===== config.mk =====
export PLATFORM = ihp-sg13g2
export DESIGN_NAME = instruction_encoder
export DESIGN_NICKNAME = d
export VERILOG_FILES = /design/src/rtl/instruction_encoder.sv
export SDC_FILE = /design/constraint.sdc
export NUM_CORES = 1
export LEC_CHECK = 0
export BUFFER_PORTS_ARGS = -buffer_cell sg13g2_buf_4
export CAP_MARGIN = 15
export CORE_MARGIN = 20
export CORE_UTILIZATION = 30
export DETAILED_ROUTE_END_ITERATION = 12
export PLACE_DENSITY = 0.46
export SYNTH_ARGS = -nofsm -noshare
export SYNTH_HDL_FRONTEND = slang
export SYNTH_SLANG_ARGS = --single-unit

===== constraint.sdc =====
create_clock -name clock -period 2.75 [get_ports clock]
set_clock_uncertainty 0.15 [all_clocks]
set_input_delay 0.4125 -clock clock [delete_from_list [all_inputs] [get_ports clock]]
set_output_delay 0.4125 -clock clock [all_outputs]
set_load 0.01 [all_outputs]

===== src/rtl/instruction_encoder.sv =====
// RV32I instruction encoder: symbolic request in, machine word plus byte address out.
// Optional macro INSTR_ENCODER_CHECK_EN enables kind/immediate range checking and the sticky error flag.
module instruction_encoder #(
    parameter int ADDR_WIDTH = 8,
    parameter int BASE_ADDR  = 0
) (
    input  logic                  clock,
    input  logic                  reset,
    input  logic                  in_valid,
    output logic                  in_ready,
    input  logic [3:0]            in_kind,
    input  logic [2:0]            in_funct3,
    input  logic                  in_funct7b5,
    input  logic [4:0]            in_rd,
    input  logic [4:0]            in_rs1,
    input  logic [4:0]            in_rs2,
    input  logic [31:0]           in_imm,
    output logic                  out_valid,
    input  logic                  out_ready,
    output logic [31:0]           out_instr,
    output logic [ADDR_WIDTH-1:0] out_addr,
    output logic                  error,
    output logic [15:0]           count
);

    localparam logic [ADDR_WIDTH-1:0] BASE = BASE_ADDR[ADDR_WIDTH-1:0];

    typedef enum logic [1:0] {S_IDLE, S_ENCODE, S_OUTPUT} state_t;
    state_t state;

    logic [3:0]  k_kind;
    logic [2:0]  k_f3;
    logic        k_f7b5;
    logic [4:0]  k_rd;
    logic [4:0]  k_rs1;
    logic [4:0]  k_rs2;
    logic [31:0] k_imm;

    logic [31:0] enc_word;
    logic        range_ok;
    logic        is_shift;
    logic [6:0]  funct7;

    assign is_shift = (k_f3 == 3'b001) || (k_f3 == 3'b101);
    assign funct7   = {1'b0, k_f7b5, 5'b00000};

    always_comb begin
        enc_word = 32'h0000_0013;
        case (k_kind)
            4'd0: enc_word = {k_imm[11:0], k_rs1, 3'b010, k_rd, 7'h03};
            4'd1: enc_word = {k_imm[11:5], k_rs2, k_rs1, 3'b010, k_imm[4:0], 7'h23};
            4'd2: enc_word = {funct7, k_rs2, k_rs1, k_f3, k_rd, 7'h33};
            4'd3: enc_word = {k_imm[31:12], k_rd, 7'h37};
            4'd4: enc_word = {k_imm[12], k_imm[10:5], k_rs2, k_rs1, 3'b000,
                              k_imm[4:1], k_imm[11], 7'h63};
            4'd5: enc_word = {k_imm[12], k_imm[10:5], k_rs2, k_rs1, 3'b001,
                              k_imm[4:1], k_imm[11], 7'h63};
            4'd6: begin
                if (is_shift)
                    enc_word = {funct7, k_imm[4:0], k_rs1, k_f3, k_rd, 7'h13};
                else
                    enc_word = {k_imm[11:0], k_rs1, k_f3, k_rd, 7'h13};
            end
            4'd7: enc_word = {k_imm[20], k_imm[10:1], k_imm[11], k_imm[19:12], k_rd, 7'h6F};
            default: enc_word = 32'h0000_0013;
        endcase
    end

`ifdef INSTR_ENCODER_CHECK_EN
    logic signed [31:0] imm_s;
    logic in12, in_shamt, in_br, in_jal;

    assign imm_s    = k_imm;
    assign in12     = (imm_s >= -32'sd2048) && (imm_s <= 32'sd2047);
    assign in_shamt = (imm_s >= 32'sd0) && (imm_s <= 32'sd31);
    assign in_br    = (imm_s >= -32'sd4096) && (imm_s <= 32'sd4094) && !k_imm[0];
    assign in_jal   = (imm_s >= -32'sd1048576) && (imm_s <= 32'sd1048574) && !k_imm[0];

    always_comb begin
        range_ok = 1'b0;
        case (k_kind)
            4'd0, 4'd1: range_ok = in12;
            4'd2:       range_ok = 1'b1;
            4'd3:       range_ok = (k_imm[11:0] == 12'h000);
            4'd4, 4'd5: range_ok = in_br;
            4'd6:       range_ok = is_shift ? in_shamt : in12;
            4'd7:       range_ok = in_jal;
            default:    range_ok = 1'b0;
        endcase
    end
`else
    // Unchecked build: fields are truncated and illegal kinds become a nop.
    assign range_ok = 1'b1;
`endif

    always_ff @(posedge clock) begin
        if (reset) begin
            state     <= S_IDLE;
            in_ready  <= 1'b0;
            out_valid <= 1'b0;
            out_instr <= 32'h0;
            out_addr  <= BASE;
            error     <= 1'b0;
            count     <= 16'h0;
        end else begin
            case (state)
                S_IDLE: begin
                    in_ready <= 1'b1;
                    if (in_valid && in_ready) begin
                        k_kind   <= in_kind;
                        k_f3     <= in_funct3;
                        k_f7b5   <= in_funct7b5;
                        k_rd     <= in_rd;
                        k_rs1    <= in_rs1;
                        k_rs2    <= in_rs2;
                        k_imm    <= in_imm;
                        in_ready <= 1'b0;
                        state    <= S_ENCODE;
                    end
                end
                S_ENCODE: begin
                    if (range_ok) begin
                        out_instr <= enc_word;
                        out_valid <= 1'b1;
                        state     <= S_OUTPUT;
                    end else begin
                        error    <= 1'b1;
                        in_ready <= 1'b1;
                        state    <= S_IDLE;
                    end
                end
                S_OUTPUT: begin
                    if (out_ready) begin
                        out_valid <= 1'b0;
                        out_addr  <= out_addr + ADDR_WIDTH'(4);
                        if (count != 16'hFFFF)
                            count <= count + 16'd1;
                        in_ready  <= 1'b1;
                        state     <= S_IDLE;
                    end
                end
                default: state <= S_IDLE;
            endcase
        end
    end

endmodule


==> results of run 1 <==
-- registers in the layout, summed over array words and instances (netlist names) --
signal     cells
k_kind         4
k_rd           5
k_f3           3
state          2
count         16
k_imm         32
in_ready       1
k_rs1          5
out_valid      1
k_rs2          5
out_instr     31
out_addr       6
k_f7b5         1
-- metrics by stage --
stage / worst slack, ns / util, % / total power, mW / hold slack [ns] / cells
2_1_floorplan: 1.358 / - / 2.966 / 0.1291 / 586
3_3_place_gp: 0.9506 / 39.25 / 3.150 / 0.1419 / 698
3_5_place_dp: 0.9006 / 39.25 / 3.162 / 0.1475 / 698
4_1_cts: 1.174 / 41.76 / 4.506 / 0.1008 / 715
5_1_grt: 1.067 / 41.76 / 4.632 / 0.1085 / 715
6_report: 1.213 / 41.76 / 4.460 / 0.1231 / 715
-- power by group --
part           switching [mW]  total, mW  internal [mW]
Combinational           0.235      0.512          0.277
Sequential              0.103       2.62           2.52
Clock                   0.456       1.33          0.871
-- worst max-delay path by stage --
stage | startpoint | to | slack [ns] | cells after the start
2_1_floorplan | in_valid | k_kind[3] | 1.36 | 6
3_3_place_gp | in_valid | k_rs1[3] | 0.95 | 7
3_5_place_dp | in_valid | k_imm[15] | 0.90 | 7
4_1_cts | state[0] | k_imm[15] | 1.17 | 5
5_1_grt | in_ready | k_imm[15] | 1.07 | 6
6_report | state[0] | k_imm[15] | 1.21 | 5
-- cell type report --
class,instances,area share (%)
clock buffers,17,6.005
inverters,18,0.7851
multi-input cells,307,27.41
flip-flops and latches,112,43.97
tie cells,115,6.688
repair buffers,146,15.15
-- layer usage --
layer	vias up	global-route usage, %
Metal1	2115	-
Metal2	1646	13.56
Metal3	26	10.03
Metal4	0	0.05603
Metal5	-	0
-- tightest hold or removal path, stage by stage --
cell	delay, ns
buf_4	0.06
nand2_1	0.03
o21ai_1	0.04
-- layout by cell type, fill, tap and decap left out, types with 17 or more instances in the layout --
master / n
buf_4: 114
dfrbpq_1: 112
tiehi: 112
mux2_1: 56
a21oi_1: 43
nor2_1: 34
nand2_1: 31
buf_1: 30
o21ai_1: 26
a22oi_1: 21
inv_1: 18
nor3_1: 17
-- cells by family (layout without fill, tap and decap cells) --
family | after synthesis | in the layout | synth area share, %
buf+inv | 52 | 181 | 4.264
xor+xnor | 10 | 10 | 1.558
other cells | 2 | 115 | 0.1558
mux | 56 | 56 | 10.90
simple gates | 138 | 138 | 13.14
flops | 112 | 112 | 58.88
compound gates | 103 | 103 | 11.09
==> flow_summary_export.csv, run 1 <==
group,metric,value,unit
outcome,status,"complete, but fails checks",
outcome,violations,"max-fanout violations",
place,dpl.hpwl,15970,um
clocking,cts_htree_levels,4,
die,num_tap_cells,0,
critical_path,cp_slowest_cell,"dfrbpq_1",
drt,dr.max_layer_used,"Metal4",
final_layout,multi_input_area,3420,um2
critical_path,r2r-start,"state[0]",
final_layout,syn_to_final_growth,33.92,%
clocking,clk_latency,0.30,ns
final_layout,fin_nets,776,
clocking,clock_sinks,112,
drt,via_per_inst,5.297,
logic_synthesis,synth_top_cells_by_count,"dfrbpq_1 (112), mux2_1 (56), a21oi_1 (43)",
timing,fin_setup_tns,0,ns
drt,route.metal3.wl,9408,um
critical_path,crit_required,2.78,ns
timing,tightest_slew,0.4050,ns
logic_synthesis,synth_cell_type_count,32,
clocking,cts_tree,"built",
die,placementRows,45,
critical_path,worstSetupEndpointType,"flop",
critical_path,path_buf_inv,2,
logic_synthesis,ys_seq_area_share,58.88,%
logic_synthesis,synth.most_common_cell,"dfrbpq_1",
clocking,clock-root-buffer,"buf_8",
logic_synthesis,yosysTopAreaCell,"dfrbpq_1",
final_layout,regArea,5487,um2
logic_synthesis,yosys_warnings,1,
critical_path,reg2reg_to,"k_imm[15]",
die,dieArea,46760,um2
pwr,ir_drop,0.009214,V
die,io_pins,118,
min_path,hp-class,"primary input to flop",
min_path,whs_path_depth,3,
final_layout,fillers,1833,
place,port_buffers,114,
timing,drv_fanout,1,
logic_synthesis,synthCells,473,
timing,period_share,55.90,%
timing,hold_violations,0,
critical_path,rrSetupSlack,1.21,ns
drt,drtPass1Iterations,4,
logic_synthesis,yosysTopAreaCellShare,58.88,%
clocking,clkTransAtPathRegs,0.03,ns
grt,grt_max_degree,17,
pwr,power_density,357.4,nW/um2
drt,wl_metal4,111,um
clocking,hold_buffers,0,
logic_synthesis,synth_flop_cell,"dfrbpq_1",
clocking,cts_setup_buffers,0,
die,start_util,31.18,%
timing,finalSetupViolCount,0,
drt,vias,3787,
drt,drt_iter0_drc,151,
min_path,worstHoldEndpoint,"k_rs2[0]",
grt,grt_overflow,0,
critical_path,critical_path.max_stage_delay,0.23,ns
die,core,29880,um2
min_path,worstHoldStart,"in_rs2[0]",
grt,grt_usage,5.821,%
critical_path,r2r_cells,5,
drt,ant_nets,0,
clocking,clk_path_buf_depth,2,
drt,route.detailed.drc,0,
place,finalWeightedCongestion,0.5333,
critical_path,cp_top_family,"buffers and inverters",
die,dieHeight,216.2,um
place,dpl-instance-area,11730,um2
pwr,cellLeakagePower,1162,nW
timing,maxSlewHeadroom,83.85,%
timing,min_period,1.537,ns
grt,antenna_found_initial,0,
logic_synthesis,synth_seq_cells,112,
timing,rsz0062_at_grt,"no",
critical_path,arrival,1.57,ns
drt,wl_per_cell,27.63,um
clocking,cts_resized,0,
critical_path,crit_fanout,8,
grt,grt_pass1_vias,4225,
logic_synthesis,synth_area,9319,um2
logic_synthesis,avgSynthCellArea,19.70,um2
final_layout,finalInstanceArea,12480,um2
critical_path,start_kind,"flop",
drt,drt_wl_total,19760,um
critical_path,cp_cell_sequence,"nor3_1, and2_1, buf_2, buf_1, mux2_1",
clocking,cts-buffers-inserted,17,
critical_path,path_class,"flop to flop",
timing,drv_slew,0,
final_layout,drive_above_1_share,20.00,%
drt,wl_metal2,10240,um
grt,grt_first_pass_wirelength,30380,um
logic_synthesis,synth_area_leaders,"dfrbpq_1 (59%), mux2_1 (11%), a21oi_1 (4.2%)",
job,drv_cap,0,
die,die_x,216.2,um
final_layout,antennaDiodeCount,0,
timing,clock.fmax,650.5,MHz
(Power assumes the default switching activity.)
==> inputs of run 2 (changes only) <==
--- a/config.mk
+++ b/config.mk
@@ -10,7 +10,7 @@
 export CORE_MARGIN = 20
 export CORE_UTILIZATION = 30
 export DETAILED_ROUTE_END_ITERATION = 12
-export PLACE_DENSITY = 0.46
+export PLACE_DENSITY = 0.48
 export SYNTH_ARGS = -nofsm -noshare
 export SYNTH_HDL_FRONTEND = slang
 export SYNTH_SLANG_ARGS = --single-unit
==> constraint.sdc (replaced) <==
create_clock -name clock -period 1.25 [get_ports clock]
set_clock_uncertainty 0.15 [all_clocks]
set_input_delay 0.1875 -clock clock [delete_from_list [all_inputs] [get_ports clock]]
set_output_delay 0.1875 -clock clock [all_outputs]
set_load 0.01 [all_outputs]
==> flow_summary_export.csv, run 2 (synthesized netlist as in run 1, its figures left out) <==
group,metric,value,unit
timing,drv_slew,0,
final_layout,largestRegisters,"k_imm: 32 flops, out_instr: 31 flops, count: 16 flops",
die,dieArea,46760,um2
drt,drt_wl_total,20650,um
min_path,hp-class,"primary input to flop",
grt,grt_first_pass_wirelength,31600,um
pwr,p_clk_share,28.8,%
timing,finalSetupViolCount,1,
die,start_util,31.18,%
pwr,p_sw_share,17.71,%
drt,vias,4189,
grt,grt_pass1_vias,4643,
timing,clock.fmax,793.7,MHz
critical_path,path_class,"flop to flop",
pwr,p_seq_share,57.6,%
grt,grt_max_degree,17,
clocking,clkTransAtPathRegs,0.03,ns
timing,fin_setup_tns,-0.009914,ns
pwr,cellLeakagePower,1094,nW
timing,min_period,1.260,ns
clocking,clk_latency,0.30,ns
final_layout,syn_to_final_growth,51.87,%
final_layout,final_cell_mix,"buf_4 (117), tiehi (112), dfrbpq_1 (108), buf_1 (62)",
final_layout,largest_register_ffs,32,
drt,drtPass1Iterations,4,
die,placementRows,45,
timing,maxSlewHeadroom,90.73,%
drt,wl_per_cell,24.87,um
clocking,cts_tree,"built",
drt,wl_metal4,134,um
timing,setup_ws,-0.009914,ns
timing,hold_violations,0,
drt,route.metal3.wl,9486,um
final_layout,antennaDiodeCount,0,
place,dpl-instance-area,12320,um2
drt,drt_iter0_drc,123,
die,io_pins,118,
critical_path,worstSetupEndpointType,"flop",
place,finalWeightedCongestion,0.5333,
drt,route.detailed.drc,0,
outcome,status,"complete, but fails checks",
drt,wl_metal2,11020,um
grt,grt_overflow,0,
drt,via_per_inst,5.047,
final_layout,largest_register,"k_imm",
timing,period_share,100.8,%
die,dieHeight,216.2,um
clocking,clk_path_buf_depth,2,
critical_path,start_kind,"flop",
final_layout,drive_above_1_share,22.53,%
drt,dr.max_layer_used,"Metal4",
place,port_buffers,114,
timing,timing.hold.ws,0.04057,ns
clocking,clock_sinks,112,
timing,drv_fanout,1,
critical_path,crit_fanout,5,
outcome,violations,"max-fanout violations, negative setup slack",
grt,antenna_found_initial,0,
final_layout,fin_nets,891,
pwr,ir_drop,0.006157,V
clocking,cts-buffers-inserted,17,
clocking,clock-root-buffer,"buf_8",
pwr,internal_power,8.271,mW
final_layout,final_common_cell,"buf_4",
die,num_tap_cells,0,
critical_path,crit_required,1.28,ns
job,drv_cap,0,
pwr,share_comb_of_total_power,13.6,%
pwr,p_sw,1.780,mW
grt,grt_usage,5.970,%
clocking,cts_htree_levels,4,
timing,rsz0062_at_grt,"yes",
die,die_x,216.2,um
die,core,29880,um2
place,dpl.hpwl,16650,um
timing,tightest_slew,0.2325,ns
final_layout,finalInstanceArea,14150,um2
drt,ant_nets,0,
critical_path,arrival,1.29,ns
pwr,power_density,710.3,nW/um2
-- run 2: changes by cell type in the layout (fill, tap and decap cells not counted), moves of 4 or more --
cell           previous run  this run
dlygate4sd3_1             0        56
buf_8                     1        12
nor3_2                    4         8
buf_1                    30        62
dfrbpq_2                  0         4
nor3_1                   17        13
dfrbpq_1                112       108
buf_2                     2        14
-- run 2: power by group through the flow --
stage          registers, mW  logic, mW  clock network [mW]
2_1_floorplan           5.71      0.810                   0
3_3_place_gp            5.83       1.21                   0
3_5_place_dp            5.84       1.22                   0
4_1_cts                 5.80       1.34                2.99
5_1_grt                 5.84       1.50                3.10
6_report                5.79       1.36                2.90
-- run 2: critical path, cell delays in order, from the launching register on --
cell and delay (ns):
dfrbpq_1 0.21, nand3b_1 0.14, or2_2 0.19, nor3_2 0.18, buf_1 0.11, and3_1 0.12
nor3_1 0.03
-- run 2: path summary, 6_finish.rpt --
path,from,end,slack [ns],depth (start not counted)
hold reg to reg,out_instr[3],out_instr[3],0.15,2
hold / removal,in_valid,in_ready,0.04,4
setup reg to reg,state[0],count[13],-0.01,6
setup / recovery,state[0],count[13],-0.01,6
-- run 2: routing by layer --
| metal | up-vias | track usage (%) |
|---|---|---|
| Metal1 | 2339 | - |
| Metal2 | 1830 | 14.32 |
| Metal3 | 20 | 10.01 |
| Metal4 | 0 | 0 |
| Metal5 | - | 0 |
-- run 2: repair_timing --
item | in CTS | in global routing
setup endpoints to repair | 4 | 86
hold endpoints to repair | 60 | 0
hold buffers | 56 | 0
pin swaps | 0 | 24
cloned | 0 | 0
resized for setup | 1 | 21
setup buffers | 0 | 9
-- run 2: metrics by stage --
| stage | power [mW] | utilization, % | std cells | setup WS (ns) |
|---|---|---|---|---|
| floorplan | 6.524 | - | 586 | 0.004561 |
| detailed placement | 7.058 | 41.22 | 748 | -0.06187 |
| finish | 10.05 | 47.36 | 830 | -0.009914 |
| CTS | 10.12 | 46.79 | 821 | 0.002006 |
| global route | 10.44 | 47.36 | 830 | -0.07140 |
| global placement | 7.040 | 41.22 | 748 | -0.06390 |
-- run 2: area by class of cell --
cell class / count / area [um2]
clock buffer: 17 / 749.3
fill: 1721 / 15730
inverter: 18 / 99.79
multi-input combinational: 307 / 3480
sequential: 112 / 5494
tie: 115 / 834.6
timing repair buffer: 261 / 3495
==> inputs of run 3 (changes only) <==
--- a/config.mk
+++ b/config.mk
@@ -11,6 +11,7 @@
 export CORE_UTILIZATION = 30
 export DETAILED_ROUTE_END_ITERATION = 12
 export PLACE_DENSITY = 0.48
+export SETUP_SLACK_MARGIN = 0.1
 export SYNTH_ARGS = -nofsm -noshare
 export SYNTH_HDL_FRONTEND = slang
 export SYNTH_SLANG_ARGS = --single-unit
==> flow_summary_export.csv, run 3 (synthesized netlist as in run 1, its figures left out) <==
group,metric,value,unit
critical_path,crit_fanout,5,
final_layout,fin_nets,925,
critical_path,path_class,"flop to flop",
timing,tightest_slew,0.2337,ns
drt,vias,4330,
die,dieHeight,216.2,um
die,start_util,31.18,%
place,dpl-instance-area,12290,um2
grt,grt_pass1_vias,4752,
place,port_buffers,114,
drt,wl_per_cell,24.49,um
timing,drv_slew,0,
die,dieArea,46760,um2
timing,clock.fmax,801.5,MHz
critical_path,crit_required,1.27,ns
timing,period_share,99.81,%
final_layout,syn_to_final_growth,63.92,%
timing,maxSlewHeadroom,90.68,%
clocking,cts-buffers-inserted,17,
grt,grt_overflow,0,
outcome,violations,"max-fanout violations",
critical_path,start_kind,"flop",
die,io_pins,118,
pwr,power_density,685.5,nW/um2
die,num_tap_cells,0,
die,die_x,216.2,um
drt,ant_nets,0,
clocking,clk_path_buf_depth,2,
drt,drt_wl_total,21530,um
pwr,cellLeakagePower,1045,nW
min_path,hp-class,"primary input to flop",
final_layout,fillers,1676,
timing,min_period,1.248,ns
drt,via_per_inst,4.926,
final_layout,antennaDiodeCount,0,
drt,route.detailed.drc,0,
grt,antenna_found_initial,0,
final_layout,largest_register,"k_imm",
timing,finalSetupViolCount,0,
final_layout,largestRegisters,"k_imm: 32 flops, out_instr: 31 flops, count: 16 flops",
grt,grt_usage,6.122,%
drt,drtPass1Iterations,4,
clocking,clkTransAtPathRegs,0.03,ns
clocking,clock-root-buffer,"buf_8",
drt,wl_metal2,11790,um
clocking,clock_sinks,112,
die,core,29880,um2
grt,grt_first_pass_wirelength,32610,um
drt,wl_metal4,106,um
pwr,power,10.47,mW
final_layout,final_common_cell,"buf_4",
grt,grt_max_degree,17,
outcome,status,"complete, but fails checks",
drt,drt_iter0_drc,121,
die,placementRows,45,
job,drv_cap,0,
pwr,ir_drop,0.01128,V
clocking,cts_htree_levels,4,
timing,hold_violations,0,
drt,route.metal3.wl,9631,um
final_layout,final_cell_mix,"buf_4 (115), tiehi (112), dfrbpq_1 (101), buf_1 (82), dlygate4sd3_1 (59)",
final_layout,finalInstanceArea,15280,um2
timing,drv_fanout,1,
clocking,clk_latency,0.30,ns
final_layout,largest_register_ffs,32,
clocking,cts_tree,"built",
timing,rsz0062_at_grt,"yes",
critical_path,arrival,1.27,ns
final_layout,drive_above_1_share,28.67,%
critical_path,worstSetupEndpointType,"flop",
place,finalWeightedCongestion,0.5312,
place,dpl.hpwl,16680,um
-- run 3: cell type report --
class / count / area, um2 / share of cell area (%)
Inverter: 18 / 97.98 / 0.6414
Timing Repair Buffer: 295 / 4320 / 28.28
Tie cell: 115 / 834.6 / 5.464
Sequential cell: 112 / 5507 / 36.05
Clock buffer: 32 / 858.2 / 5.618
Multi-Input combinational cell: 307 / 3658 / 23.95
-- run 3: final timing paths --
check / startpoint / to / slack (ns) / cells after the start
setup / recovery: count[3] / count[13] / 0.002 / 6
hold / removal: reset / count[5] / 0.08 / 3
setup reg to reg: count[3] / count[13] / 0.002 / 6
hold reg to reg: out_instr[5] / out_instr[5] / 0.15 / 2
-- run 3: what timing repair did --
item	4_1_cts	5_1_grt
hold endpoints to repair	59	1
resized for setup	42	72
setup buffers	16	22
endpoints found under the setup margin	96	105
pin swaps	34	63
hold buffers	59	1
-- run 3: metal layers --
metal	vias up	global-route usage (%)	share of wire [%]
Metal1	2431	-	-
Metal4	0	0	0.49
Metal3	42	10.28	45
Metal2	1857	14.66	55
Metal5	-	0	0
-- run 3: per-stage QoR --
stage | hold slack, ns | util, % | setup TNS, ns | setup WS, ns | std cells
after floorplan | 0.1291 | - | 0 | 0.05888 | 586
after global placement | 0.1387 | 41.14 | -2.128 | -0.07253 | 750
after detailed placement | 0.1422 | 41.14 | -1.904 | -0.07107 | 750
after CTS | 0.07019 | 48.68 | 0 | 0.008205 | 857
after global routing | 0.08300 | 51.12 | -0.6541 | -0.06668 | 879
final | 0.08335 | 51.12 | 0 | 0.002391 | 879
-- run 3: critical path, cell delays in order (launching register included) --
cell and delay [ns]:
dfrbpq_2 0.18, nand4_1 0.18, or2_2 0.21, nor3_2 0.16, buf_1 0.12, nor2_1 0.04, nor3_2 0.07
-- run 3: where the power goes --
part | total (mW) | internal (mW) | switching (mW)
Combinational | 1.60 | 0.961 | 0.637
Clock | 3.09 | 2.05 | 1.04
Sequential | 5.78 | 5.54 | 0.238
